<file path="src/rtl/wb_decoder_1m_ns.sv">
// Single-master, N-slave Wishbone classic decoder with registered response path.
// Optional slave watchdog enabled by defining WB_DEC_TIMEOUT_EN.
module wb_decoder_1m_ns #(
  parameter int NSLAVES = 4,
  parameter int ADDR_W  = 32,
  parameter int DATA_W  = 32,
  parameter int DEC_LO  = 28,
  parameter int TIMEOUT = 255,
  localparam int SEL_W  = DATA_W / 8
) (
  input  logic                      clk_i,
  input  logic                      rst_ni,
  input  logic [ADDR_W-1:0]         m_addr_i,
  input  logic [DATA_W-1:0]         m_data_i,
  input  logic [SEL_W-1:0]          m_sel_i,
  input  logic                      m_we_i,
  input  logic                      m_cyc_i,
  input  logic                      m_stb_i,
  output logic [DATA_W-1:0]         m_data_o,
  output logic                      m_ack_o,
  output logic                      m_err_o,
  output logic                      m_rty_o,
  output logic [ADDR_W-1:0]         s_addr_o,
  output logic [DATA_W-1:0]         s_data_o,
  output logic [SEL_W-1:0]          s_sel_o,
  output logic                      s_we_o,
  output logic [NSLAVES-1:0]        s_cyc_o,
  output logic [NSLAVES-1:0]        s_stb_o,
  input  logic [NSLAVES*DATA_W-1:0] s_data_i,
  input  logic [NSLAVES-1:0]        s_ack_i,
  input  logic [NSLAVES-1:0]        s_err_i,
  input  logic [NSLAVES-1:0]        s_rty_i
);

  typedef enum logic [1:0] {IDLE, ACTIVE, RESP} state_t;

  localparam logic [ADDR_W-1:0] DEC_MASK = ~({{(ADDR_W-4){1'b0}}, 4'hF} << DEC_LO);

  state_t              state_reg;
  logic [3:0]          idx_reg;
  logic [NSLAVES-1:0]  sel_reg;
  logic [ADDR_W-1:0]   addr_reg;
  logic [DATA_W-1:0]   wdata_reg;
  logic [SEL_W-1:0]    be_reg;
  logic                we_reg;

  logic [3:0]          dec_idx;
  logic                dec_hit;
  logic [NSLAVES-1:0]  dec_onehot;

  // Slave responses padded to the full 16-entry decode space so the latched
  // 4-bit index can select them directly.
  logic [15:0]         ack_pad;
  logic [15:0]         err_pad;
  logic [15:0]         rty_pad;
  logic [DATA_W-1:0]   rdata_pad [16];

  assign dec_idx = m_addr_i[DEC_LO+3:DEC_LO];
  assign dec_hit = (int'(dec_idx) < NSLAVES);

  genvar gi;
  generate
    for (gi = 0; gi < 16; gi++) begin : g_pad
      if (gi < NSLAVES) begin : g_live
        assign ack_pad[gi]    = s_ack_i[gi];
        assign err_pad[gi]    = s_err_i[gi];
        assign rty_pad[gi]    = s_rty_i[gi];
        assign rdata_pad[gi]  = s_data_i[gi*DATA_W +: DATA_W];
        assign dec_onehot[gi] = (dec_idx == 4'(gi));
      end else begin : g_dead
        assign ack_pad[gi]    = 1'b0;
        assign err_pad[gi]    = 1'b0;
        assign rty_pad[gi]    = 1'b0;
        assign rdata_pad[gi]  = '0;
      end
    end
  endgenerate

  logic              sl_ack;
  logic              sl_err;
  logic              sl_rty;
  logic [DATA_W-1:0] sl_data;

  assign sl_ack  = ack_pad[idx_reg];
  assign sl_err  = err_pad[idx_reg];
  assign sl_rty  = rty_pad[idx_reg];
  assign sl_data = rdata_pad[idx_reg];

  // Dropping m_cyc_i must release the slave in the same cycle, hence the gate.
  assign s_cyc_o  = sel_reg & {NSLAVES{m_cyc_i}};
  assign s_stb_o  = sel_reg & {NSLAVES{m_cyc_i}};
  assign s_addr_o = addr_reg;
  assign s_data_o = wdata_reg;
  assign s_sel_o  = be_reg;
  assign s_we_o   = we_reg;

  logic wdog_expired;

`ifdef WB_DEC_TIMEOUT_EN
  logic [15:0] wdog_reg;

  assign wdog_expired = (wdog_reg == 16'(TIMEOUT - 1));

  always_ff @(posedge clk_i or negedge rst_ni) begin
    if (!rst_ni) begin
      wdog_reg <= '0;
    end else if (state_reg == ACTIVE) begin
      wdog_reg <= wdog_reg + 16'd1;
    end else begin
      wdog_reg <= '0;
    end
  end
`else
  assign wdog_expired = 1'b0;
`endif

  always_ff @(posedge clk_i or negedge rst_ni) begin
    if (!rst_ni) begin
      state_reg <= IDLE;
      idx_reg   <= '0;
      sel_reg   <= '0;
      addr_reg  <= '0;
      wdata_reg <= '0;
      be_reg    <= '0;
      we_reg    <= 1'b0;
      m_data_o  <= '0;
      m_ack_o   <= 1'b0;
      m_err_o   <= 1'b0;
      m_rty_o   <= 1'b0;
    end else begin
      m_ack_o <= 1'b0;
      m_err_o <= 1'b0;
      m_rty_o <= 1'b0;
      case (state_reg)
        IDLE: begin
          if (m_cyc_i && m_stb_i) begin
            idx_reg   <= dec_idx;
            addr_reg  <= m_addr_i & DEC_MASK;
            wdata_reg <= m_data_i;
            be_reg    <= m_sel_i;
            we_reg    <= m_we_i;
            if (dec_hit) begin
              state_reg <= ACTIVE;
              sel_reg   <= dec_onehot;
            end else begin
              state_reg <= RESP;
              m_err_o   <= 1'b1;
              m_data_o  <= '0;
            end
          end
        end
        ACTIVE: begin
          if (!m_cyc_i) begin
            state_reg <= IDLE;
            sel_reg   <= '0;
          end else if (sl_err) begin
            state_reg <= RESP;
            sel_reg   <= '0;
            m_err_o   <= 1'b1;
          end else if (sl_rty) begin
            state_reg <= RESP;
            sel_reg   <= '0;
            m_rty_o   <= 1'b1;
          end else if (sl_ack) begin
            state_reg <= RESP;
            sel_reg   <= '0;
            m_ack_o   <= 1'b1;
            if (!we_reg) begin
              m_data_o <= sl_data;
            end
          end else if (wdog_expired) begin
            state_reg <= RESP;
            sel_reg   <= '0;
            m_err_o   <= 1'b1;
            m_data_o  <= '0;
          end
        end
        RESP: begin
          state_reg <= IDLE;
        end
        default: begin
          state_reg <= IDLE;
          sel_reg   <= '0;
        end
      endcase
    end
  end

endmodule
</file>
<file path="config.mk">
export PLATFORM = asap7
export DESIGN_NAME = wb_decoder_1m_ns
export DESIGN_NICKNAME = d
export VERILOG_FILES = /design/src/rtl/wb_decoder_1m_ns.sv
export SDC_FILE = /design/constraint.sdc
export NUM_CORES = 1
export LEC_CHECK = 0
export BUFFER_PORTS_ARGS = -buffer_cell BUFx2_ASAP7_75t_R
export CORE_MARGIN = 1.2
export CORE_UTILIZATION = 45
export CORNER = WC
export DETAILED_ROUTE_END_ITERATION = 16
export GPL_TIMING_DRIVEN = 0
export PLACE_DENSITY_LB_ADDON = 0.15
export SLEW_MARGIN = 20
export SYNTH_ARGS = -nofsm -noshare
export SYNTH_HDL_FRONTEND = slang
export SYNTH_SLANG_ARGS = --single-unit
</file>
<file path="constraint.sdc">
# times in ps, capacitances in fF
create_clock -name clk_i -period 1170 [get_ports clk_i]
set_input_delay 117 -clock clk_i [delete_from_list [all_inputs] [get_ports clk_i]]
set_output_delay 117 -clock clk_i [all_outputs]
set_load 1 [all_outputs]
</file>
# [Word level (Yosys, flattened, before mapping)]
# Index checks and enable logic that the tools add are counted.
[op_classes] magnitude_cmp=3 n_eq_ne=14 mux=45 bitwise=3 n_reduce_logical=8
[ops] op="$mux W32" count=9
[ops] op="$bmux W32 S4" count=1
[ops] op="$pmux W32 S2" count=1
[ops] op="$mux W4" count=6
[ops] op="$mux W1" count=16
[ops] op="$ne A2 B2 Y1 const B" count=8
[ops] op="$bmux W1 S4" count=3
[ops] op="$mux W2" count=6
[ops] op="$pmux W4 S3" count=1
[ops] op="$eq A4 B2 Y1 const B" count=2
[ops] op="$reduce_and A8 Y1" count=1
[ops] op="$ge A5 B5 Y1 const B" count=1
[ops] op="$lt A4 B5 Y1 const B" count=1
[ops] op="$ne A5 B5 Y1 const B" count=1
[ops] op="$not A4 Y5" count=1
[ops] op="$and A4 B4 Y4" count=1
[ops] op="$eq A4 B1 Y1 const B" count=1
[ops] op="$logic_not A4 Y1" count=1
[ops] op="$lt A4 B3 Y1 const B" count=1
[ops] op="$pmux W2 S2" count=1
[ops] op="$reduce_and A2 Y1" count=2
[ops] op="$reduce_and A4 Y1" count=1
[ops] op="$eq A2 B1 Y1 const B" count=1
[ops] op="$eq A2 B2 Y1 const B" count=1
[ops] op="5 further kinds" count=5
[totals] ff_bits=110 inputBits=213 out_inout_bits=112 word_cells=84

# [Logic depth before layout (Yosys ltp)]
# Gate-level depths: netlist of run 1.
[depth] depth_word=10 ltp_mapped=10 depth_no_buf=6

# [Least setup slack after synthesis of run 1]
# No wires, ideal clock.
[synth_path] kind="reg2reg" from="reg idx_reg[0]" to="reg m_data_o[10]" setup_time_ps=39.3 t_arrival_ps=478.3 required_ps=1130.7 path_slack_ps=652.4 path_stages_with_launch=9 n_path_buf=2 period_less_slack_ps=517.6 path_cell_list="DFFASRHQNx1 -> INVx1 -> OA211x2 -> OA22x2 -> OR3x1 -> OA211x2 -> BUFx3 -> BUFx3 -> OAI22x1"
[synth_between] elab_chain_cells=10 elab_cells_between_ends=20 classes_between="3 x eq/ne; 15 x mux; 1 x bitwise; 1 x reduce/logical"
[synth_rtl] item="start, declared" line="40" rtl="logic [3:0] idx_reg;"
[synth_rtl] item="start signal, assigned" line="137" rtl="idx_reg <= dec_idx;"
[synth_rtl] item="$not A4 Y5 (not written as such)" line="87" rtl="assign sl_data = rdata_pad[idx_reg];"
[synth_rtl] item="$bmux W32 S4" line="87"
[synth_rtl] item="$mux W32 (not written as such) (2 in a row)" line="87"
[synth_rtl] item="$mux W32" line="168" rtl="if (!we_reg) begin"
[synth_rtl] item="$mux W32" line="164" rtl="end else if (sl_ack) begin"
[synth_rtl] item="$mux W32" line="160" rtl="end else if (sl_rty) begin"
[synth_rtl] item="$mux W32" line="156" rtl="end else if (sl_err) begin"
[synth_rtl] item="$mux W32" line="153" rtl="if (!m_cyc_i) begin"
[synth_rtl] item="$pmux W32 S2" line="134" rtl="case (state_reg)"
[synth_rtl] item="end signal, assigned" line="169" rtl="m_data_o <= sl_data;"
[synth_rtl] item="end, declared" line="19" rtl="output logic [DATA_W-1:0] m_data_o,"
# Parallel ways exist; a longest one is shown, timed or not. The select of a mux whose other input is x is not followed.
# A chain may end at the register's enable or synchronous reset.

# [Final worst setup path of run 1]
[layout_path] from="reg idx_reg[0]" to="reg m_data_o[25]"
# Same word-level chain as after synthesis.

==> results by group, run 1 <==
Status
  – Status: complete, no violations

Finish
  – Antenna Cells: 0
  – Area Overhead vs Synth: 36.4%
  – Fin cells: ~1300
  – Fraction of layout instances using a drive strength above 1: 40.9%
  – Final Net Count: between 1000 and 1500

Yosys
  – Post-synthesis cell area: roughly 94 sq um
  – Syn Area/Cell: roughly 0.13 sq um
  – Synth Register Bits: 110
  – Sequential share of the synthesized area: approximately 45%
  – Synth unique cells: 25
  – Cells after Synth: 748
  – YS warnings: 1

Place
  – DP Worst Slack: just under 600 ps
  – Port buffer count: 320
  – Gp weighted congestion: a little under 0.6
  – HPWL after DPL: ~2.1 mm
  – Placed Instances: roughly 1300

Floorplan
  – Row cnt: 52
  – Io pins: about 330
  – Core Region: around 200 sq um
  – Starting Density: 46.4%
  – Die Span X: 16.8 microns
  – Die area: around 280 sq um
  – Die Ht: between 15 and 20 microns

Setup path
  – Critical Path AT: approximately 660 ps
  – CP Buf/Inv Count: 3
  – CP startpoint kind: flop
  – Worst path cell trace: INVx1 -> OA211x2 -> OA22x2 -> OR3x1 -> OA211x2 -> BUFx3 -> BUFx3 -> OAI22x1
  – Worst setup path class: flop to flop
  – CP Max Fanout: 10
  – CP top delay family: compound AO/OA/AOI/OAI gates
  – CP max-delay cell: DFFASRHQNx1
  – Worst Path Required: around 1200 ps
  – Crit end category: flop
  – CP max stage delay: between 100 and 150 ps

STA
  – Measured slew at the worst slew-check pin: 111 ps
  – Post-route minimum period: between 500 and 600 ps
  – Fin Setup TNS: 0 ps
  – Final Cycle Share: approximately half
  – Final Setup Violations: 0
  – Final hold viol count: 0
  – RSZ-0062 raised after global routing: no
  – Clock Skew: between 7 and 8 ps
  – Worst setup margin: approximately 580 ps
  – Slew Limit Fails: 0
  – Slew HR: about two thirds
  – Max Freq: 1.68 GHz

Clock network
  – CTS Sinks: 110
  – Clk buf depth: 2
  – Post-CTS setup buffer count: 0
  – H-tree Lvls: 3
  – Clock-pin slew on the worst setup and hold paths: between 40 and 50 ps
  – Clk Latency, worst-skew pair: 101 ps
  – Clk Tree Root Cell: BUFx4
  – CTS tree: built
  – TritonCTS Buffers: 9

GRT
  – Number of global-route vias before repair: ~8000
  – Largest net degree at the start of global routing: 42
  – GRT overflow: 0
  – Global-route usage over all layers: between 10% and 20%
  – Global-route wire length before repair: 3.91 mm

Routing
  – DR iter-0 viols: approximately 150
  – DR vias: about 8200
  – ANT nets after route: 0
  – Initial DRT Pass Iterations: 3
  – Routed wire length: ~2.6 mm
  – Vias/cell: between 6 and 7
  – Residual DRC: 0
  – DR WL/cell: approximately 2 microns

Power and ir drop
  – LEAKAGE: roughly 1300 nW
  – Power Density: ~1800 nW/um^2
  – Tot Pwr: 229 uW
  – Maximum vdd ir drop: slightly above 600 uV

Min path
  – Hold WC Path Type: primary input to async pin

Job
  – Max Cap Viol: 0
path summary, 6_finish.rpt:
| check | from | to | slack [ps] | cells after the start |
|---|---|---|---|---|
| worst max-delay path | idx_reg[0] | m_data_o[25] | 576 | 8 |
| worst min-delay path | rst_ni | m_data_o[25] | 25 | 2 |
| worst max register to register | idx_reg[0] | m_data_o[25] | 576 | 8 |
| worst min register to register | m_data_o[24] | m_data_o[24] | 81 | 1 |
| max in group asynchronous | rst_ni | s_addr_o[12] | 1030 | 3 |
| min in group clk_i | m_addr_i[31] | idx_reg[3] | 44 | 2 |
per-stage QoR:
| stage | cell area (sq um) | hold slack (ps) | utilization, % |
|---|---|---|---|
| 6_report | 128 | 25.1 | 63.3 |
| 5_1_grt | 128 | 19.0 | 63.3 |
| 4_1_cts | 128 | 25.8 | 63.3 |
| 3_5_place_dp | 125 | 82.0 | 62.2 |
| 3_3_place_gp | 125 | 81.7 | 61.9 |
| 2_1_floorplan | 98.4 | 79.0 | - |
synthesized netlist by cell type:
master	n	area, sq um
OR3x1	4	0.350
TIEHIx1	1	0.0437
AND2x2	10	0.875
AO21x1	102	8.92
DFFASRHQNx1	110	41.7
AND3x1	70	6.12
BUFx6f	2	0.292
OAI22x1	32	4.67
BUFx2	53	3.86
NOR2x1	7	0.612
BUFx3	3	0.262
OR4x1	3	0.306
OAI21x1	4	0.467
OR5x1	2	0.233
OA21x2	34	3.47
INVx1	183	8.00
OA211x2	40	4.67
OA22x2	1	0.146
OA31x2	1	0.219
AO32x1	3	0.350
OR2x2	3	0.262
BUFx4f	1	0.117
TIELOx1	1	0.0437
NAND2x1	74	6.47
BUFx12f	4	1.05
power breakdown:
part,internal (mW),switching [mW]
clock,0.0141,0.0316
sequential,0.0774,0.00406
combinational,0.0512,0.0496
what timing repair did:
item                                    CTS  global route
endpoints found under the setup margin    0             0
endpoints found under the hold margin     1             0
resized for setup                         0             0
hold buffers                              1             0
area by class of cell:
type | count | area [sq um]
Tie cell | 114 | 4.99
Clock inverter | 6 | 1.11
Clock buffer | 9 | 0.919
Fill cell | 1218 | 74.1
Sequential cell | 110 | 41.7
Inverter | 183 | 8.00
Buffer | 63 | 5.58
Tap cell | 104 | 3.03
Timing Repair Buffer | 323 | 24.1
Multi-Input combinational cell | 390 | 38.1
metal layers:
layer,global-route usage [%],wire length [microns],up-vias,part of all wire [%]
M5,7.00,294,4,11
M3,19.6,1120,603,43
M1,-,-,3159,-
M2,23.3,891,4159,35
M7,0,0,-,0
M6,0,0,0,0
M4,3.81,268,235,10
layout by cell type (no fill, tap or decap), drive strengths merged:
| cell type | n |
|---|---|
| AND2 | 10 |
| OA211 | 40 |
| AND3 | 70 |
| NOR2 | 7 |
| TIEHI | 110 |
| DFFASRHQN | 110 |
| OA22 | 1 |
| NAND2 | 74 |
| AO21 | 102 |
| OAI21 | 4 |
| OR3 | 4 |
| OR2 | 3 |
| INV | 187 |
| OR4 | 3 |
| OAI22 | 32 |
| OA21 | 34 |
| OA31 | 1 |
| CKINVDC | 2 |
| BUF | 395 |
| OR5 | 2 |
| TIELO | 4 |
| AO32 | 3 |
logic make-up after synthesis:
kind of cell,after synthesis,share of synthesized area [%]
AO/OA/AOI/OAI,217,24.5
other,2,0.0935
AND/OR/NAND/NOR,173,16.3
flip-flops,110,44.6
buffers and inverters,246,14.5
No activity file was read; power rests on OpenSTA's default activity.
==> run 2, diff against run 1 <==
==> constraint.sdc (replaced) <==
# times in ps, capacitances in fF
create_clock -name clk_i -period 575 [get_ports clk_i]
set_input_delay 57.5 -clock clk_i [delete_from_list [all_inputs] [get_ports clk_i]]
set_output_delay 57.5 -clock clk_i [all_outputs]
set_load 1 [all_outputs]
==> run 2 against run 1 <==
Net effect: critical path type unchanged; sequential power increased by 100%; register-to-register slack worse by 530 ps; sequential share of layout area decreased by 1.3 points.
==> results by group, run 2 (synthesis gave the netlist of run 1 again) <==
Routing
  – DR WL/cell: around 1.9 microns
  – DR iter-0 viols: approximately 140
  – DR vias: around 8600
  – M3 wire len: 1.21 mm
  – Residual DRC: 0
  – M4 wire length: 278 microns
  – M2 wire length: 903 microns
  – ANT nets after route: 0
  – Initial DRT Pass Iterations: 4
  – Vias/cell: roughly 6.3
  – Routed wire length: between 2 and 3 mm

Finish
  – Antenna Cells: 0
  – Final Net Count: 1479
  – Most frequent cells in the layout: BUFx2 (445), INVx1 (183), DFFASRHQNx1 (110), TIEHIx1 (110), AO21x1 (102)
  – Commonest non-fill, non-tap cell in the layout: BUFx2
  – Area Overhead vs Synth: 42.0%
  – Fraction of layout instances using a drive strength above 1: 44.3%
  – Post-route design area: ~130 sq um

Setup path
  – CP max-delay cell: DFFASRHQNx1
  – CP Max Fanout: 10
  – Crit end category: flop
  – Worst path cell trace: BUFx6f -> BUFx12f -> OA211x2 -> OA22x2 -> OR3x1 -> OA211x2 -> BUFx3 -> BUFx3 -> OAI22x1
  – Worst Path Required: between 600 and 700 ps
  – CP startpoint kind: flop
  – Worst setup path class: flop to flop
  – Critical Path AT: around 600 ps
  – CP max stage delay: approximately 100 ps

STA
  – Final hold viol count: 0
  – Clock Skew: approximately 7.7 ps
  – RSZ-0062 raised after global routing: no
  – Slew HR: ~36%
  – Slew Limit Fails: 0
  – Final Setup Violations: 0
  – Max Freq: 1.89 GHz
  – Measured slew at the worst slew-check pin: between 200 and 250 ps
  – Fin Setup TNS: 0 ps
  – Final Cycle Share: 92.1%
  – Post-route minimum period: around 530 ps

Clock network
  – Clk Tree Root Cell: BUFx4
  – CTS tree: built
  – Post-CTS sizing: 0
  – CTS Sinks: between 100 and 150
  – TritonCTS Buffers: 9
  – Clk buf depth: 2
  – H-tree Lvls: 3
  – Clock-pin slew on the worst setup and hold paths: roughly 50 ps
  – Clk Latency, worst-skew pair: between 100 and 150 ps

Place
  – Gp weighted congestion: ~0.6
  – Placed cell area: 125 sq um
  – Port buffer count: 320
  – HPWL after DPL: around 2.1 mm

GRT
  – Global-route usage over all layers: a little under an eighth
  – Number of global-route vias before repair: approximately 8200
  – Largest net degree at the start of global routing: 42
  – GRT overflow: 0
  – Global-route wire length before repair: just over 4 mm

Power and ir drop
  – LEAKAGE: roughly 1400 nW
  – Tot Pwr: around 470 uW
  – Maximum vdd ir drop: 1280 uV
  – Power Density: approximately 3600 nW/um^2

Floorplan
  – Die area: 283 sq um
  – Core Region: 202 sq um
  – Row cnt: 52
  – Starting Density: around 46%
  – Io pins: 325
  – Die Span X: approximately 17 microns
  – Die Ht: around 17 microns

Job
  – Max Cap Viol: 0

Status
  – Status: complete, no violations

Min path
  – Hold WC Path Type: primary input to flop
-- run 2: what timing repair did --
action                                 4_1_cts  5_1_grt
hold buffers                                71        1
endpoints found under the hold margin       99        1
setup buffers                                1        0
setup endpoints to repair                   30        0
-- run 2: layer usage --
layer	GRT usage (%)	part of all wire (%)
M4	3.58	10
M5	6.61	10
M6	0	0
M2	23.9	34
M3	21.4	45
M7	0.202	0.19
-- run 2: path summary, 6_finish.rpt --
path	depth (start not counted)	start	endpoint	slack, ps
max in group asynchronous	4	rst_ni	s_data_o[21]	458
min	3	m_data_i[14]	s_data_o[14]	6
max	9	idx_reg[1]	m_data_o[25]	45
min in group asynchronous	4	rst_ni	m_data_o[22]	11
max reg2reg	9	idx_reg[1]	m_data_o[25]	45
min reg2reg	1	m_data_o[24]	m_data_o[24]	81
-- run 2: where the power goes --
part	internal (mW)	leakage (nW)	switching [mW]	total, mW
sequential	0.158	234	0.00771	0.165
clock	0.0288	26.7	0.0641	0.0929
combinational	0.109	1140	0.105	0.215
-- run 2: final cells by class --
class                   instances  area (sq um)
fillers                      1185          68.8
flip-flops and latches        110          41.7
multi-input cells             390          38.1
repair buffers                395          29.4
inverters                     183          8.00
plain buffers                  63          5.58
tie cells                     114          4.99
well taps                     104          3.03
clock inverters                 6          1.11
clock buffers                   9         0.919
-- run 2: through the flow --
step           setup slack [ps]  hold WS (ps)  utilization (%)  instances
5_1_grt                    34.1         0.203             65.9       1374
4_1_cts                    46.4          2.36             65.8       1373
3_5_place_dp              -9.77          63.6             62.2       1286
3_3_place_gp              -6.02          81.7             61.9       1284
2_1_floorplan              57.4          29.3                -        860
6_report                   45.2          6.24             65.9       1374
-- run 2: worst max-delay path, delay by kind of cell (launching register included) --
kind | cells | cell delay (ps)
AO/OA/AOI/OAI | 4 | 185
flip-flops | 1 | 102
buffers and inverters | 4 | 161
AND/OR/NAND/NOR | 1 | 44
==> run 3, diff against run 2 <==
--- a/config.mk
+++ b/config.mk
@@ -6,12 +6,12 @@
 export NUM_CORES = 1
 export LEC_CHECK = 0
 export BUFFER_PORTS_ARGS = -buffer_cell BUFx2_ASAP7_75t_R
-export CORE_MARGIN = 1.2
+export CORE_MARGIN = 2
 export CORE_UTILIZATION = 45
 export CORNER = WC
 export DETAILED_ROUTE_END_ITERATION = 16
 export GPL_TIMING_DRIVEN = 0
-export PLACE_DENSITY_LB_ADDON = 0.15
+export PLACE_DENSITY = 0.76
 export SLEW_MARGIN = 20
 export SYNTH_ARGS = -nofsm -noshare
 export SYNTH_HDL_FRONTEND = slang
==> constraint.sdc (replaced) <==
# times in ps, capacitances in fF
create_clock -name clk_i -period 575 [get_ports clk_i]
set_input_delay 57.5 -clock clk_i [delete_from_list [all_inputs] [get_ports clk_i]]
set_output_delay 57.5 -clock clk_i [all_outputs]
set_load 2 [all_outputs]
==> run 3 against run 2 <==
Net effect: die area up 20%; first-iteration DRC count increased by 34%; clock skew down 0.23 ps; power grew 2.3%; non-clock buffer count did not move; critical path type unchanged; critical endpoint unchanged; largest power group unchanged.
==> results by group, run 3 (synthesis gave the netlist of run 1 again) <==
Status
  – Status: complete, no violations

Clock network
  – Clk Tree Root Cell: BUFx4
  – H-tree Lvls: 3
  – Clk buf depth: 2
  – Clk Latency, worst-skew pair: around 100 ps
  – Clock-pin slew on the worst setup and hold paths: about 49 ps
  – CTS tree: built
  – CTS Sinks: 110
  – TritonCTS Buffers: 9

Setup path
  – Crit end category: flop
  – CP startpoint kind: flop
  – Critical Path AT: about 600 ps
  – CP max stage delay: between 100 and 150 ps
  – CP max-delay cell: DFFASRHQNx1
  – CP top delay family: compound AO/OA/AOI/OAI gates
  – CP Buf/Inv Count: 3
  – CP Max Fanout: 10
  – Worst Path Required: roughly 640 ps
  – Worst path cell trace: BUFx2 -> OA211x2 -> OA22x2 -> OR3x1 -> OA211x2 -> BUFx3 -> BUFx3 -> OAI22x1
  – Worst setup path class: flop to flop

Floorplan
  – Die Ht: around 18 microns
  – Die area: 339 sq um
  – Core Region: about 200 sq um
  – Die Span X: about 18 microns
  – Row cnt: 52
  – Io pins: 325
  – Starting Density: 46.5%

STA
  – Slew Limit Fails: 0
  – Final Cycle Share: 92.5%
  – Final Setup Violations: 0
  – Max Freq: 1.88 GHz
  – Fin Setup TNS: 0 ps
  – Slew HR: 56.4%
  – RSZ-0062 raised after global routing: no
  – Final hold viol count: 0
  – Post-route minimum period: 532 ps
  – Clock Skew: 7.43 ps
  – Measured slew at the worst slew-check pin: between 100 and 150 ps

Routing
  – DR vias: a little under 9000
  – Initial DRT Pass Iterations: 4
  – DR WL/cell: about 2.2 microns
  – Vias/cell: roughly 6.3
  – ANT nets after route: 0
  – Routed wire length: 2.99 mm
  – Residual DRC: 0
  – DR iter-0 viols: between 150 and 200

Place
  – Placed cell area: around 130 sq um
  – Gp weighted congestion: between 0.5 and 0.6
  – Port buffer count: 320
  – HPWL after DPL: approximately 2.4 mm

Finish
  – Final Net Count: roughly 1500
  – Util after Layout: 66.4%
  – Fraction of layout instances using a drive strength above 1: between 40% and 50%
  – Most frequent cells in the layout: BUFx2 (446), INVx1 (183), DFFASRHQNx1 (110), TIEHIx1 (110), AO21x1 (102)
  – Commonest non-fill, non-tap cell in the layout: BUFx2
  – Post-route design area: 133 sq um
  – Antenna Cells: 0
  – Area Overhead vs Synth: 42.6%

Power and ir drop
  – Tot Pwr: a little under 500 uW
  – Maximum vdd ir drop: about 1400 uV
  – Power Density: ~3600 nW/um^2
  – LEAKAGE: 1410 nW

GRT
  – Global-route usage over all layers: slightly above 10%
  – Number of global-route vias before repair: 8198
  – Largest net degree at the start of global routing: between 40 and 50
  – GRT overflow: 0
  – Global-route wire length before repair: between 4 and 5 mm

Job
  – Max Cap Viol: 0

Min path
  – Hold WC Path Type: primary input to flop
## run 3: cell count changes in the layout (fill, tap and decap cells not counted), sizes merged
cell	before	now
CKINVDC	2	3
INV	187	186
BUF	467	468
## run 3: layout make-up
class	count	area (sq um)
Fill cell	1145	67.6
Sequential cell	110	41.7
Multi-Input combinational cell	390	38.1
Timing Repair Buffer	395	29.6
Inverter	183	8.00
Buffer	63	5.58
Tie cell	114	4.99
Tap cell	104	3.03
Clock inverter	6	1.28
Clock buffer	10	0.991
## run 3: stage by stage
stage	cells	hold WS (ps)	worst slack, ps
floorplan	860	29.3	57.4
global placement	1284	81.5	-9.80
detailed placement	1286	58.7	-17.2
CTS	1374	2.91	44.9
global route	1375	0.834	28.7
finish	1375	6.63	43.1
## run 3: routing by layer
| layer | routed length [microns] | global-route usage [%] | vias up |
|---|---|---|---|
| M4 | 363 | 4.12 | 245 |
| M6 | 0 | 0 | 0 |
| M5 | 367 | 7.60 | 2 |
| M3 | 1350 | 19.7 | 733 |
| M2 | 907 | 19.3 | 4404 |
| M1 | - | - | 3304 |
| M7 | 0 | 0 | - |
## run 3: power by group
group	internal (mW)	switching, mW	total, mW
sequential	0.158	0.00793	0.166
combinational	0.110	0.114	0.225
clock	0.0298	0.0637	0.0935
## run 3: what timing repair did
action / 4_1_cts / 5_1_grt
setup buffers: 1 / 0
setup endpoints to repair: 31 / 0
gates resized for setup: 0 / 0
hold buffers: 71 / 1
endpoints found under the hold margin: 106 / 1
## run 3: worst reg2reg max path, delay by kind of cell (launching register included)
| family | cells | stage delay (ps) |
|---|---|---|
| AO/OA/AOI/OAI | 4 | 211 |
| buffers and inverters | 3 | 142 |
| flip-flops | 1 | 102 |
| AND/OR/NAND/NOR | 1 | 44 |
## run 3: final timing paths
| path | startpoint | endpoint | slack, ps | cells past startpoint |
|---|---|---|---|---|
| setup / recovery | idx_reg[0] | m_data_o[25] | 43 | 8 |
| hold / removal | m_data_i[14] | s_data_o[14] | 7 | 3 |
| setup reg to reg | idx_reg[0] | m_data_o[25] | 43 | 8 |
| hold reg to reg | m_data_o[24] | m_data_o[24] | 81 | 1 |
| max in group asynchronous | rst_ni | state_reg[0] | 484 | 4 |
| min in group asynchronous | rst_ni | s_addr_o[15] | 18 | 4 |
